$ cat src/rtl/bcd_counter_mux.sv
// Multi-digit BCD up/down counter with a programmable prescaler and a scanned
// seven-segment driver. The display scan runs on clk whether or not counting is enabled.
module bcd_counter_mux #(
  parameter int                    DIGITS     = 4,
  parameter int                    PRESCALE_W = 24,
  parameter logic [PRESCALE_W-1:0] MAX_COUNT  = 24'd9_999_999,
  parameter int                    SCAN_W     = 12
) (
  input  logic                  clk,
  input  logic                  reset,
  input  logic                  enable,
  input  logic                  up_down,
  input  logic                  clear,
  input  logic                  load,
  input  logic [4*DIGITS-1:0]   load_value,
  input  logic [7:0]            compare_in,
  input  logic                  blank_lz,
  output logic [4*DIGITS-1:0]   count_bcd,
  output logic                  tick,
  output logic                  wrap,
  output logic [6:0]            segments,
  output logic [DIGITS-1:0]     digit_sel
);

  localparam int IDX_W = (DIGITS > 1) ? $clog2(DIGITS) : 1;
  localparam logic [IDX_W-1:0]  LAST_IDX = IDX_W'(DIGITS - 1);
  localparam logic [DIGITS-1:0] SEL_ONE  = DIGITS'(1);

  logic [PRESCALE_W-1:0]  prescaler;
  logic [PRESCALE_W-1:0]  compare;
  logic [17:0]            compare_scaled;
  logic [DIGITS-1:0][3:0] digits;
  logic [DIGITS-1:0][3:0] digits_step;
  logic [DIGITS-1:0][3:0] digits_load;
  logic                   chain;
  logic                   step_wrap;
  logic [DIGITS-1:0]      lz;
  logic                   lz_run;
  logic [SCAN_W-1:0]      scan_cnt;
  logic [IDX_W-1:0]       scan_idx;
  logic [3:0]             cur_digit;
  logic                   cur_blank;

  function automatic logic [6:0] seg_decode(input logic [3:0] d);
    logic [6:0] s;
    case (d)
      4'd0:    s = 7'h3F;
      4'd1:    s = 7'h06;
      4'd2:    s = 7'h5B;
      4'd3:    s = 7'h4F;
      4'd4:    s = 7'h66;
      4'd5:    s = 7'h6D;
      4'd6:    s = 7'h7D;
      4'd7:    s = 7'h07;
      4'd8:    s = 7'h7F;
      4'd9:    s = 7'h6F;
      default: s = 7'h00;
    endcase
    return s;
  endfunction

  assign count_bcd      = digits;
  assign compare_scaled = {compare_in, 10'b0};

  always_comb begin
    compare = (compare_in == 8'd0) ? MAX_COUNT : PRESCALE_W'(compare_scaled);
  end

  // Ripple carry/borrow: chain stays high while every lower digit rolled over,
  // so a chain still high past the top digit means the full range wrapped.
  always_comb begin
    chain       = 1'b1;
    digits_step = digits;
    for (int k = 0; k < DIGITS; k++) begin
      if (chain) begin
        if (up_down) begin
          if (digits[k] >= 4'd9) begin
            digits_step[k] = 4'd0;
          end else begin
            digits_step[k] = digits[k] + 4'd1;
            chain          = 1'b0;
          end
        end else begin
          if (digits[k] == 4'd0) begin
            digits_step[k] = 4'd9;
          end else begin
            digits_step[k] = digits[k] - 4'd1;
            chain          = 1'b0;
          end
        end
      end
    end
    step_wrap = chain;
  end

  always_comb begin
    digits_load = '0;
    for (int k = 0; k < DIGITS; k++) begin
      digits_load[k] = (load_value[4*k +: 4] > 4'd9) ? 4'd0 : load_value[4*k +: 4];
    end
  end

  // lz[k] is set when digit k and every digit above it are zero.
  always_comb begin
    lz_run = 1'b1;
    lz     = '0;
    for (int k = DIGITS - 1; k >= 0; k--) begin
      lz_run = lz_run && (digits[k] == 4'd0);
      lz[k]  = lz_run;
    end
  end

  always_ff @(posedge clk) begin
    if (reset) begin
      prescaler <= '0;
      digits    <= '0;
      tick      <= 1'b0;
      wrap      <= 1'b0;
    end else if (clear) begin
      prescaler <= '0;
      digits    <= '0;
      tick      <= 1'b0;
      wrap      <= 1'b0;
    end else if (load) begin
      prescaler <= '0;
      digits    <= digits_load;
      tick      <= 1'b0;
      wrap      <= 1'b0;
    end else if (enable) begin
      // >= rather than == so lowering compare_in mid-count terminates at once.
      if (prescaler >= compare) begin
        prescaler <= '0;
        digits    <= digits_step;
        tick      <= 1'b1;
        wrap      <= step_wrap;
      end else begin
        prescaler <= prescaler + PRESCALE_W'(1);
        tick      <= 1'b0;
        wrap      <= 1'b0;
      end
    end else begin
      tick <= 1'b0;
      wrap <= 1'b0;
    end
  end

  assign cur_digit = digits[scan_idx];
  assign cur_blank = blank_lz && (scan_idx != '0) && lz[scan_idx];

  always_ff @(posedge clk) begin
    if (reset) begin
      scan_cnt  <= '0;
      scan_idx  <= '0;
      digit_sel <= SEL_ONE;
      segments  <= 7'h3F;
    end else begin
      scan_cnt <= scan_cnt + SCAN_W'(1);
      if (&scan_cnt) begin
        scan_idx <= (scan_idx == LAST_IDX) ? '0 : scan_idx + IDX_W'(1);
      end
      // Select and pattern come from the same index so they never disagree.
      digit_sel <= SEL_ONE << scan_idx;
      segments  <= cur_blank ? 7'h00 : seg_decode(cur_digit);
    end
  end

endmodule

$ cat config.mk
export PLATFORM = asap7
export DESIGN_NAME = bcd_counter_mux
export DESIGN_NICKNAME = d
export VERILOG_FILES = /design/src/rtl/bcd_counter_mux.sv
export SDC_FILE = /design/constraint.sdc
export NUM_CORES = 1
export LEC_CHECK = 0
export BUFFER_PORTS_ARGS = -buffer_cell BUFx2_ASAP7_75t_R
export CAP_MARGIN = 15
export CORE_ASPECT_RATIO = 1.75
export CORE_UTILIZATION = 60
export CORNER = BC
export DETAILED_ROUTE_END_ITERATION = 10
export PLACE_DENSITY = 0.95
export SLEW_MARGIN = 5
export SYNTH_ARGS = -nofsm -noshare
export SYNTH_HDL_FRONTEND = slang
export SYNTH_SLANG_ARGS = --single-unit
export TNS_END_PERCENT = 100
$ cat constraint.sdc
# times in ps, capacitances in fF
create_clock -name clk -period 480 [get_ports clk]
set_clock_uncertainty 10 [all_clocks]
set_input_delay 120 -clock clk [delete_from_list [all_inputs] [get_ports clk]]
set_output_delay 120 -clock clk [all_outputs]
set_load 5 [all_outputs]
After elaboration in Yosys (flattened, before gate mapping)

Memories as Yosys holds them, arrays and structs flattened.
Cells that the tools add are included.

Register bits after elaboration: 67
Bits in latches: 0
RAM bits: 0
Memory bits (read-only): 112
Bits of input ports: 31
Output and inout port bits: 29
Word-level logic and storage cells: 110
Memories: 1

Add/sub/neg operators: 11
Multiply operators: 0
Divide/modulo/power cells: 0
$lt $le $gt $ge: 10
Equality and inequality tests: 1
Shift-type cells: 1
Multiplexer cells: 45
Bitwise logic cells: 3
Reductions and logical operators: 26

Memory list:

| memory          | words | width | rd ports | clocked after memory_dff | write ports | RTL line | source |
|---|---|---|---|---|---|---|---|
| (no name shown) | 16    | 7     | 1        | 0                        | 0           | 46       | `case (d)` |

Operators with widths:

| operator                                                             | number |
|---|---|
| 4-bit two-way mux                                                    | 20 |
| 16-bit two-way mux                                                   | 3 |
| 24-bit two-way mux                                                   | 2 |
| 24-bit by 1-bit adder with 24-bit output, second input constant      | 1 |
| 24-bit greater-or-equal comparator                                   | 1 |
| 4-bit by 1-bit adder with 4-bit output, second input constant        | 4 |
| 4-bit greater-or-equal comparator, second input constant             | 4 |
| 4-bit > comparator, second input constant                            | 4 |
| 4-bit logical NOT                                                    | 4 |
| 1-bit two-way mux                                                    | 16 |
| 4-bit by 1-bit subtractor with 4-bit output, second input constant   | 4 |
| 12-bit by 1-bit adder with 12-bit output, second input constant      | 1 |
| 12-bit AND reduction                                                 | 1 |
| 2-bit nonzero test                                                   | 6 |
| 3-bit AND reduction                                                  | 3 |
| 4-bit binary-select mux with 2-bit select                            | 1 |
| 8-bit logical NOT                                                    | 1 |
| 6-bit two-way mux                                                    | 1 |
| 6-bit OR reduction                                                   | 1 |
| 1-bit logical AND                                                    | 5 |
| 2-bit OR reduction                                                   | 2 |
| 4-bit OR reduction                                                   | 1 |
| 1-bit by 2-bit left shift with 4-bit output, first input constant    | 1 |
| 2-bit by 3-bit < comparator with 1-bit output, second input constant | 1 |
| 7 further kinds                                                      | 9 |

Logic depth before layout (Yosys ltp)

Gate-level depths: netlist of run 1.

Depth after elaboration: 9
Gate-level depth with buffers: 10

Worst setup path before layout of run 1

OpenSTA, ideal clock, no wires.

Path kind: input to register
Start: in compare_in[2]
End: reg digits (netlist bit count_bcd[9])
Arrival: 335.3 ps
Slack: 119.5 ps
Stages on the path: 10
Buffers on the path: 2
Path through: OR4x1 BUFx6f OR4x1 AND2x2 OR3x1 OR2x2 OAI21x1 BUFx6f AO211x2 OA211x2

Word-level cells in the longest chain between the ends: 5

Ends and longest elaborated chain:

| element                                  | RTL line | source |
|---|---|---|
| start: declaration                       | 16       | `input logic [7:0] compare_in,` |
| 8-bit logical NOT                        | 66       | `compare = (compare_in == 8'd0) ? MAX_COUNT : PRESCALE_W'(compare_scaled);` |
| 24-bit two-way mux (*)                   | 66       |  |
| 24-bit greater-or-equal comparator (*)   | 131      | `if (prescaler >= compare) begin` |
| 2-bit nonzero test (no source line) (*)  | -        |  |
| 3-bit AND reduction (no source line) (*) | -        |  |
| end signal: assignment                   | 126      | `digits <= digits_load;` |
| end signal: assignment                   | 133      | `digits <= digits_step;` |
| end: declaration                         | 32       | `logic [DIGITS-1:0][3:0] digits;` |

Every way passes the cells marked *; elsewhere a longest branch is shown, timed or not.
A chain may end at the register's enable or synchronous reset.

Worst setup path after layout of run 1

Start: in compare_in[3]
End: reg digits (netlist bit count_bcd[15])

Same word-level chain as after synthesis.

==> summary.txt, run 1 <==
Run status
  • Status: finished clean

Timing
  • Setup TNS: 0 ps
  • Max-slew headroom: 0.6203
  • Count of final setup violators: 0
  • Final Slew Violations: 0
  • Final setup margin: 107.3 ps
  • Crit path time final: 372.7 ps
  • Least-Margin Pin Slew: 121.5 ps
  • Fin crit share: 0.7765
  • RSZ-0062 raised after global routing: no
  • Final Hold Vio Count: 0
  • FMAX: 2683 MHz

Critical path
  • Startpoint types: input port
  • Worst-path cell chain: BUFx2 -> OR4x1 -> OR4x1 -> AND2x2 -> OR3x1 -> OR2x2 -> OAI21x1 -> BUFx3 -> AO211x2 -> OA211x2
  • Reg2reg end: prescaler[22]$_SDFFE_PP0P_
  • R2R Path Start: prescaler[10]$_SDFFE_PP0P_
  • Critical Path Max Stage Delay: 58 ps
  • Beginning of the critical path: compare_in[3]
  • Worst Path Max Fanout: 23
  • Flop2flop setup slack: 184 ps
  • Crit. End Element: flip-flop
  • CP most frequent cell: OR4x1
  • Slowest CP cell: OR4x1
  • Reg2Reg Depth: 8
  • Setup crit end: count_bcd[15]$_SDFFE_PP0P_
  • Required @ worst endpoint: 508 ps
  • Crit path DAT: 401 ps
  • WS Path Type: in2reg

Clocking
  • Clk slew on worst S/H paths: 18 ps
  • Hold-fix buffers, CTS: 0
  • Cts repair resizes: 0
  • H-tree lvl count: 3
  • CTS root buf: BUFx4
  • Clock tree buffer depth: 2
  • CTS tree: done
  • Clk Latency, worst-skew pair: 48 ps
  • Post-CTS Setup Bufs: 0
  • CTS Buf Count: 9
  • CTS sink count: 67

Floorplanning
  • Die height: 15.92 um
  • Core box area: 108.6 um2
  • Die Wd: 9.952 um
  • Ports: 60
  • FP Rows: 51
  • Initial Util: 0.6116
  • DIE AREA: 158.4 um2

Layout
  • Non-Filler Instances: 705
  • Layout Utilization: 0.6706
  • # diodes: 0
  • Multi-input gate area: 41.44 um2
  • Share of post-route cells with drive strength above 1: 0.3449
  • Register area: 19.54 um2
  • Layout Area Growth over Synthesis: 9.640%
  • Filler cells: 509
  • Fin area: 72.80 um2
  • Layout Nets: 629

Power
  • Comb power frac: 0.178
  • Cell Pwr Density: 6295 nW/um2
  • Sw Ratio: 0.2992
  • Psw: 137.1 uW
  • Seq pwr share: 0.483
  • Peak supply drop: 1.977 mV
  • Internal cell power: 321.1 uW
  • Static Leak: 0.04651 uW
  • Clock share of power: 0.340

Routing
  • DRT Pass-1 Iters: 6
  • Antenna viol nets, final: 0
  • DR vias: 5059
  • M3 wire len: 790 um
  • Initial DRC count: 62
  • Wire per inst: 1.895 um
  • M4 wire len: 109 um
  • M2 Routed Length: 365 um
  • DRC Markers: 0
  • Final Routed Wirelength: 1336 um
  • Via density: 7.176

Logic synthesis
  • Distinct cells, synth: 32
  • Main area contributors after synthesis: DFFHQNx1 29%, NAND2x1 6.7%, AND3x1 6.3%, AO21x1 5.8%, OA211x2 5.3%
  • Synthesis Warnings: 1
  • Synth Area per Inst: 0.1181 um2
  • Leading area contributor after synthesis: DFFHQNx1
  • Seq/Total Area, Yosys: 0.2942
  • Mapped Cells: 562
  • Post-Syn Nets: 593
  • Netlist Area Pre-Place: 66.40 um2
  • Synth Register Bits: 67
  • Area share of the largest cell type after synthesis: 0.2942

Placed design
  • Post-placement cell area: 70.87 um2
  • Dpl ws: 59.19 ps
  • Dpl cells: 689
  • PortBufs: 59
  • RD Place Congestion: 0.5607
  • Hpwl dp: 1078 um

Hold path
  • HP Class: reg2reg

Job
  • Max_cap viols: 0

GRT
  • First-pass GRT wire length: 2147 um
  • Gr ovfl total: 0
  • Largest net degree at the start of global routing: 33
  • GRT Overall Usage: 0.1041
  • Number of global-route vias before repair: 5055
==> power groups by stage <==
| stage | sequential, uW | combinational [uW] | clock, uW |
|---|---|---|---|
| finish | 221 | 81.6 | 156 |
| global route | 221 | 84.3 | 162 |
| CTS | 221 | 81.1 | 155 |
| detailed placement | 229 | 80.9 | 0 |
| global placement | 229 | 79.3 | 0 |
| floorplan | 224 | 71.6 | 0 |
==> registers in the layout, indices dropped and copies added (netlist names) <==
signal and count:
count_bcd 16, digit_sel 4, prescaler 24, scan_cnt 12
scan_idx 2, segments 7, tick 1, wrap 1
==> cell usage after synthesis (all sizes together) <==
library cell and instances:
DFFHQN 67, INV 54, NAND2 51, AND3 48, AO21 44, BUF 37
OR3 35, OA211 30, AND2 29, OR2 26, NOR2 23, OAI21 20
OA21 17, OR4 13, AO32 10, XOR2 9, AO211 8, AOI21 8
XNOR2 7, AO221 6, AND4 5, AO22 4, OAI22 3, AOI211 2
MAJ 2, OR5 2, OA22 1, OA31 1
==> metal layers <==
layer	vias to the layer above	part of all wire	track usage
M1	2032	-	-
M2	2662	0.27	0.1619
M3	301	0.59	0.2634
M4	64	0.082	0.02546
M5	0	0.052	0.04630
M6	0	0	0
M7	-	0	0
==> cell usage in the layout, fill, tap and decap left out, types with 3 or more instances in the layout <==
master,synthesis,routed
DFFHQNx1,67,67
BUFx2,30,59
INVx1,54,54
NAND2x1,51,51
AND3x1,48,48
AO21x1,44,44
OR3x1,35,35
OA211x2,30,30
AND2x2,28,28
OR2x2,26,26
NOR2x1,23,23
OAI21x1,20,20
OA21x2,17,17
OR4x1,13,13
AO32x1,10,10
XOR2x2,9,9
BUFx4,0,9
AOI21x1,8,8
AO211x2,8,8
XNOR2x2,7,7
AO221x1,6,6
AND4x1,5,5
AO22x1,4,4
OAI22x1,3,3
INVx5,0,3
BUFx3,2,3
==> kinds of logic after synthesis <==
group | synth area share
adder cells (fa/ha/maj) | 0.003953
AO/OA/AOI/OAI | 0.2701
XOR/XNOR | 0.03865
buffers and inverters | 0.08169
AND/OR/NAND/NOR | 0.3114
flip-flops | 0.2942
==> stage by stage <==
step,hold WS [ps],total power (uW)
6_report,35.55,458.3
5_1_grt,36.86,467.2
4_1_cts,35.50,457.5
3_5_place_dp,35.34,309.9
3_3_place_gp,34.75,308.2
2_1_floorplan,33.83,296.0
==> critical path: cells and delay by family <==
kind | cells | cell delay (ps)
and+or+nand+nor | 5 | 162
buffers and inverters | 2 | 50
AOI/OAI and AO/OA | 3 | 63
==> area by class of cell <==
type / instances / share of cell area
Sequential cell: 67 / 0.2684
Timing Repair Buffer: 62 / 0.06269
Multi-Input combinational cell: 404 / 0.5692
Clock buffer: 10 / 0.01582
Tap cell: 102 / 0.04086
Inverter: 54 / 0.03245
Clock inverter: 6 / 0.01061
==> worst min-delay path by stage <==
stage | from | endpoint | slack, ps | cells after the start
3_5_place_dp | scan_cnt[6]$_SDFF_PP0_ | scan_cnt[6]$_SDFF_PP0_ | 35 | 2
3_3_place_gp | scan_cnt[10]$_SDFF_PP0_ | scan_cnt[10]$_SDFF_PP0_ | 35 | 2
5_1_grt | scan_cnt[10]$_SDFF_PP0_ | scan_cnt[10]$_SDFF_PP0_ | 37 | 2
6_report | scan_cnt[6]$_SDFF_PP0_ | scan_cnt[6]$_SDFF_PP0_ | 36 | 2
2_1_floorplan | scan_cnt[5]$_SDFF_PP0_ | scan_cnt[5]$_SDFF_PP0_ | 34 | 2
4_1_cts | scan_cnt[6]$_SDFF_PP0_ | scan_cnt[6]$_SDFF_PP0_ | 36 | 2
Note: power is estimated with default switching activity, not from simulation.
==> run 2, diff against run 1 <==
- CORE_UTILIZATION: 60 -> 59
- PLACE_DENSITY: 0.95 -> 0.94
- clock period: 480 -> 380 ps (I/O delays scaled with it)
==> run 2 against run 1 <==
  * Combinational power up 27%
  * Sequential cell count did not move
  * Clock-buffer cell count increased by 2
  * Via count is 2.1% higher
  * Sequential power rose by 27%
  * Core utilization decreased by 0.46 points
  * Setup slack got worse by 39 ps
  * Clock power rose by 29%
  * Critical path type unchanged
  * Die area grew 1.4%
  * Sequential share of layout area is 0.18 points lower
  * Global-route usage fell by 0.13 points
==> summary.txt, run 2 (same netlist as run 1, synthesis figures left out) <==
Floorplanning
  • Die height: 16.03 um (+0.74%)
  • DIE AREA: 160.6 um2 (+1.4%)
  • Ports: 60 (unchanged)
  • Initial Util: 0.6033 (-0.008264)
  • Core box area: 110.1 um2 (+1.4%)
  • FP Rows: 51 (unchanged)
  • Die Wd: 10.02 um (+0.67%)

Placed design
  • Hpwl dp: 1083 um (+0.46%)
  • PortBufs: 59 (unchanged)
  • RD Place Congestion: 0.5646 (+0.70%)
  • Post-placement cell area: 71.54 um2 (+0.95%)

GRT
  • GRT Overall Usage: 0.1029 (-0.001255)
  • Largest net degree at the start of global routing: 32 (-3.0%)
  • First-pass GRT wire length: 2177 um (+1.4%)
  • Number of global-route vias before repair: 4981 (-1.5%)
  • Gr ovfl total: 0 (unchanged)

Critical path
  • Worst-path cell chain: BUFx2 -> OR4x1 -> OAI21x1 -> XNOR2x2 -> OR3x1 -> AO221x1 -> OAI21x1 -> BUFx3 -> AO211x2 -> OA211x2
  • Flop2flop setup slack: 80 ps (-104 ps)
  • Startpoint types: input port
  • WS Path Type: in2reg
  • Worst Path Max Fanout: 12 (-48%)
  • CP most frequent cell: OAI21x1
  • Crit path DAT: 339 ps (-61 ps)
  • Crit. End Element: flip-flop
  • Slowest CP cell: OR4x1
  • Critical Path Max Stage Delay: 43 ps (-15 ps)
  • Required @ worst endpoint: 408 ps (-100 ps)

Clocking
  • Clk Latency, worst-skew pair: 47 ps (about the same)
  • Hold-fix buffers, CTS: 0 (unchanged)
  • CTS root buf: BUFx4
  • CTS Buf Count: 9 (unchanged)
  • Clock tree buffer depth: 2 (unchanged)
  • Clk slew on worst S/H paths: 17 ps (-2 ps)
  • CTS sink count: 67 (unchanged)
  • CTS tree: done
  • Cts repair resizes: 0 (unchanged)
  • Post-CTS Setup Bufs: 0 (unchanged)
  • H-tree lvl count: 3 (unchanged)

Layout
  • Max FFs per register: 24 (unchanged)
  • Fin area: 73.29 um2 (+0.68%)
  • Commonest non-fill, non-tap cell in the layout: DFFHQNx1
  • Layout Area Growth over Synthesis: 10.39%
  • Layout Utilization: 0.6660 (-0.004557)
  • Largest Register: prescaler
  • Share of post-route cells with drive strength above 1: 0.3514 (+0.006454)
  • Layout Nets: 636 (+1.1%)
  • Most frequent cells in the layout: 67 x DFFHQNx1, 61 x BUFx2, 54 x INVx1, 51 x NAND2x1, 48 x AND3x1
  • Filler cells: 538 (+5.7%)
  • # diodes: 0 (unchanged)

Timing
  • Fin crit share: 0.8196
  • Least-Margin Pin Slew: 120.2 ps (-1.305 ps)
  • Max-slew headroom: 0.6244 (+0.004078)
  • Final Slew Violations: 0 (unchanged)
  • FMAX: 3211 MHz
  • Count of final setup violators: 0 (unchanged)
  • Setup TNS: 0 ps (unchanged)
  • RSZ-0062 raised after global routing: no
  • Crit path time final: 311.5 ps
  • Final Hold Vio Count: 0 (unchanged)

Job
  • Max_cap viols: 0 (unchanged)

Routing
  • DRC Markers: 0 (unchanged)
  • DRT Pass-1 Iters: 4 (-2)
  • Wire per inst: 1.896 um (about the same)
  • DR vias: 5164 (+2.1%)
  • Via density: 7.263 (+1.2%)
  • Initial DRC count: 115 (+85%)
  • Antenna viol nets, final: 0 (unchanged)
  • Final Routed Wirelength: 1348 um (+0.90%)

Run status
  • Status: finished clean

Power
  • Cell Pwr Density: 7995 nW/um2 (+27%)
  • Static Leak: 0.04738 uW (+1.9%)
  • Peak supply drop: 2.702 mV (+37%)

Hold path
  • HP Class: reg2reg
-- run 2: cell types whose count changed in the layout (fill, tap and decap cells not counted), sizes merged --
cell | previous run | this run
BUF | 72 | 81
CKINVDC | 1 | 0
INV | 59 | 57
-- run 2: routing by layer --
layer,global-route usage,up-vias,wire length (um),part of all wire
M4,0.02741,64,117,0.087
M6,0,0,0,0
M7,0,-,0,0
M2,0.1687,2713,372,0.28
M3,0.2504,342,787,0.58
M1,-,2045,-,-
M5,0.04394,0,71,0.053
-- run 2: path summary, 6_finish.rpt --
| kind | start | to | cells after the start |
|---|---|---|---|
| hold reg to reg | scan_cnt[6]$_SDFF_PP0_ | scan_cnt[6]$_SDFF_PP0_ | 2 |
| setup / recovery | compare_in[3] | count_bcd[13]$_SDFFE_PP0P_ | 10 |
| setup reg to reg | prescaler[10]$_SDFFE_PP0P_ | prescaler[22]$_SDFFE_PP0P_ | 8 |
| hold / removal | scan_cnt[6]$_SDFF_PP0_ | scan_cnt[6]$_SDFF_PP0_ | 2 |
-- run 2: final cells by class --
type	instances	area [um2]	area share
clock buffer	12	1.502	0.02049
multi-input combinational	404	41.44	0.5653
inverter	54	2.362	0.03223
timing repair buffer	69	5.234	0.07141
tap	102	2.974	0.04058
clock inverter	3	0.2479	0.003382
sequential	67	19.54	0.2666
-- run 2: stage by stage --
step / hold WS [ps] / std cells / worst slack, ps / power (uW)
finish: 35.65 / 711 / 68.55 / 586.0
global route: 36.28 / 711 / 66.71 / 597.2
CTS: 35.40 / 711 / 73.18 / 585.5
detailed placement: 34.73 / 696 / 19.73 / 393.0
global placement: 34.78 / 696 / 24.26 / 390.8
floorplan: 33.83 / 562 / 44.54 / 373.9
-- run 2: critical path, delay by kind of cell --
kind / cells / cell delay (ps)
buf+inv: 2 / 40
simple gates: 2 / 65
xor+xnor: 1 / 29
compound gates: 5 / 106
-- run 2: power by group --
| part | internal, uW | switching [uW] | leakage, uW |
|---|---|---|---|
| Clock | 103 | 99.0 | 0.00141 |
| Sequential | 271 | 8.65 | 0.0108 |
| Combinational | 50.2 | 54.2 | 0.0352 |
| Total | 424 | 162 | 0.0474 |
==> run 3, diff against run 2 <==
- clock period: 380 -> 300 ps (I/O delays scaled with it)
==> run 3 against run 2 <==
  * Sequential cell count stayed put
  * Wire length is 0.59% lower
  * Non-clock buffer count is 21 higher
  * Design area is 2.6% higher
  * Clock-buffer cell count is 1 higher
  * Hold slack worse by 0.19 ps
  * First-iteration DRC count is 12% lower
  * Register-to-register slack worse by 56 ps
  * Largest cell class unchanged
==> summary.txt, run 3 (same netlist as run 1, synthesis figures left out) <==
Clocking
  • CTS tree: done
  • Hold-fix buffers, CTS: 0 (unchanged)
  • Clk slew on worst S/H paths: 17 ps (about the same)
  • Clk Latency, worst-skew pair: 47 ps (about the same)
  • Clock tree buffer depth: 2 (unchanged)
  • Cts repair resizes: 0 (unchanged)
  • CTS Buf Count: 9 (unchanged)
  • CTS root buf: BUFx4
  • CTS sink count: 67 (unchanged)
  • Post-CTS Setup Bufs: 0 (unchanged)
  • H-tree lvl count: 3 (unchanged)

GRT
  • Number of global-route vias before repair: 5137 (+3.1%)
  • Gr ovfl total: 0 (unchanged)
  • Largest net degree at the start of global routing: 31 (-3.1%)
  • GRT Overall Usage: 0.1027 (-0.0001448)
  • First-pass GRT wire length: 2200 um (+1.1%)

Timing
  • Final Slew Violations: 0 (unchanged)
  • Final Hold Vio Count: 0 (unchanged)
  • Count of final setup violators: 0 (unchanged)
  • FMAX: 3532 MHz
  • RSZ-0062 raised after global routing: no
  • Least-Margin Pin Slew: 92.36 ps (-27.83 ps)
  • Fin crit share: 0.9438
  • Crit path time final: 283.1 ps
  • Max-slew headroom: 0.7114 (+0.08697)

Routing
  • DR vias: 5250 (+1.7%)
  • Antenna viol nets, final: 0 (unchanged)
  • Initial DRC count: 101 (-12%)
  • Via density: 7.162 (-1.4%)
  • Final Routed Wirelength: 1340 um (-0.59%)
  • Wire per inst: 1.828 um (-3.6%)
  • DRC Markers: 0 (unchanged)
  • DRT Pass-1 Iters: 3 (-1)

Floorplanning
  • FP Rows: 51 (unchanged)
  • Ports: 60 (unchanged)
  • DIE AREA: 160.6 um2 (unchanged)
  • Die Wd: 10.02 um (unchanged)
  • Die height: 16.03 um (unchanged)
  • Initial Util: 0.6033 (unchanged)
  • Core box area: 110.1 um2 (unchanged)

Critical path
  • Stages on the worst setup path: 11 (+1)
  • Worst Path Max Fanout: 12 (unchanged)
  • Critical Path Max Stage Delay: 42 ps (about the same)
  • CP most frequent cell: OAI21x1
  • CP bufs+invs: 3 (+1)
  • Reg2Reg Depth: 8 (unchanged)
  • Worst-path cell chain: BUFx2 -> OR4x1 -> BUFx3 -> OAI21x1 -> NAND2x1 -> OR3x1 -> OR2x2 -> OAI21x1 -> BUFx6f -> AO211x2 -> OA211x2
  • Beginning of the critical path: compare_in[3]
  • WS Path Type: in2reg
  • Crit. End Element: flip-flop
  • Flop2flop setup slack: 24 ps (-56 ps)
  • Setup crit end: count_bcd[9]$_SDFFE_PP0P_
  • Required @ worst endpoint: 328 ps (-80 ps)
  • Crit path DAT: 311 ps (-28 ps)
  • R2R Path Start: prescaler[11]$_SDFFE_PP0P_
  • Slowest CP cell: OR4x1
  • Startpoint types: input port
  • Reg2reg end: prescaler[22]$_SDFFE_PP0P_
  • CP delay by family, top: simple AND/OR/NAND/NOR gates

Placed design
  • Dpl cells: 717 (+3.0%)
  • PortBufs: 59 (unchanged)
  • Hpwl dp: 1094 um (+0.96%)
  • RD Place Congestion: 0.5619 (-0.48%)

Power
  • Peak supply drop: 2.849 mV (+5.5%)
  • Cell Pwr Density: 9768 nW/um2 (+22%)
  • Static Leak: 0.04969 uW (+4.9%)

Run status
  • Status: finished clean

Layout
  • Layout Utilization: 0.6835 (+0.01749)
  • Layout Nets: 657 (+3.3%)
  • # diodes: 0 (unchanged)
  • Layout Area Growth over Synthesis: 13.29%
  • Largest Register: prescaler
  • Share of post-route cells with drive strength above 1: 0.3740 (+0.02261)
  • Max FFs per register: 24 (unchanged)
  • Most frequent cells in the layout: 67 x DFFHQNx1, 61 x BUFx2, 54 x INVx1, 51 x NAND2x1, 48 x AND3x1
  • Commonest non-fill, non-tap cell in the layout: DFFHQNx1
  • Non-Filler Instances: 733 (+3.1%)

Hold path
  • HP Class: reg2reg

Job
  • Max_cap viols: 0 (unchanged)
[run 3: worst min path at each step]
stage,startpoint,end,slack [ps],cells after the start
final,scan_cnt[6]$_SDFF_PP0_,scan_cnt[6]$_SDFF_PP0_,35,2
after CTS,scan_cnt[6]$_SDFF_PP0_,scan_cnt[6]$_SDFF_PP0_,36,2
after detailed placement,scan_cnt[3]$_SDFF_PP0_,scan_cnt[3]$_SDFF_PP0_,35,2
after global routing,scan_cnt[3]$_SDFF_PP0_,scan_cnt[3]$_SDFF_PP0_,37,2
after floorplan,scan_cnt[5]$_SDFF_PP0_,scan_cnt[5]$_SDFF_PP0_,34,2
after global placement,scan_cnt[5]$_SDFF_PP0_,scan_cnt[5]$_SDFF_PP0_,35,2
[run 3: routing by layer]
metal | GRT usage | wire length (um)
M3 | 0.2556 | 806
M7 | 0 | 0
M2 | 0.1705 | 375
M6 | 0 | 0
M4 | 0.02536 | 101
M5 | 0.03611 | 56
[run 3: cell type report]
class                      instances  area [um2]
multi-input combinational        404       41.44
fill                             525       34.83
sequential                        67       19.54
timing repair buffer              90       7.246
tap                              102       2.974
inverter                          54       2.362
clock buffer                      13       1.414
clock inverter                     3      0.2479
[run 3: worst reg2reg max path: stages, from the launching register on]
cell and delay, ps:
DFFHQNx1 39, OR5x1 34, OR4x1 35, OR4x1 38, OR3x1 32, OR3x1 31, OR2x2 23, NAND2x1 8
AND3x1 19
[run 3: power breakdown]
| group | internal (uW) | switching (uW) | leakage, uW |
|---|---|---|---|
| Sequential | 343 | 10.5 | 0.0108 |
| Clock | 116 | 126 | 0.00127 |
| Combinational | 67.9 | 70.3 | 0.0377 |
[run 3: metrics by stage]
step	TNS, ps	instance area, um2	power, uW	setup WS [ps]	hold slack [ps]
floorplan	-171.2	66.40	473.7	-14.11	33.83
global placement	-937.0	73.56	500.4	-28.18	34.86
detailed placement	-1083	73.56	503.2	-32.70	35.22
CTS	0	75.22	732.7	21.52	35.54
global route	0	75.22	749.8	16.42	37.28
finish	0	75.22	734.7	16.87	35.47
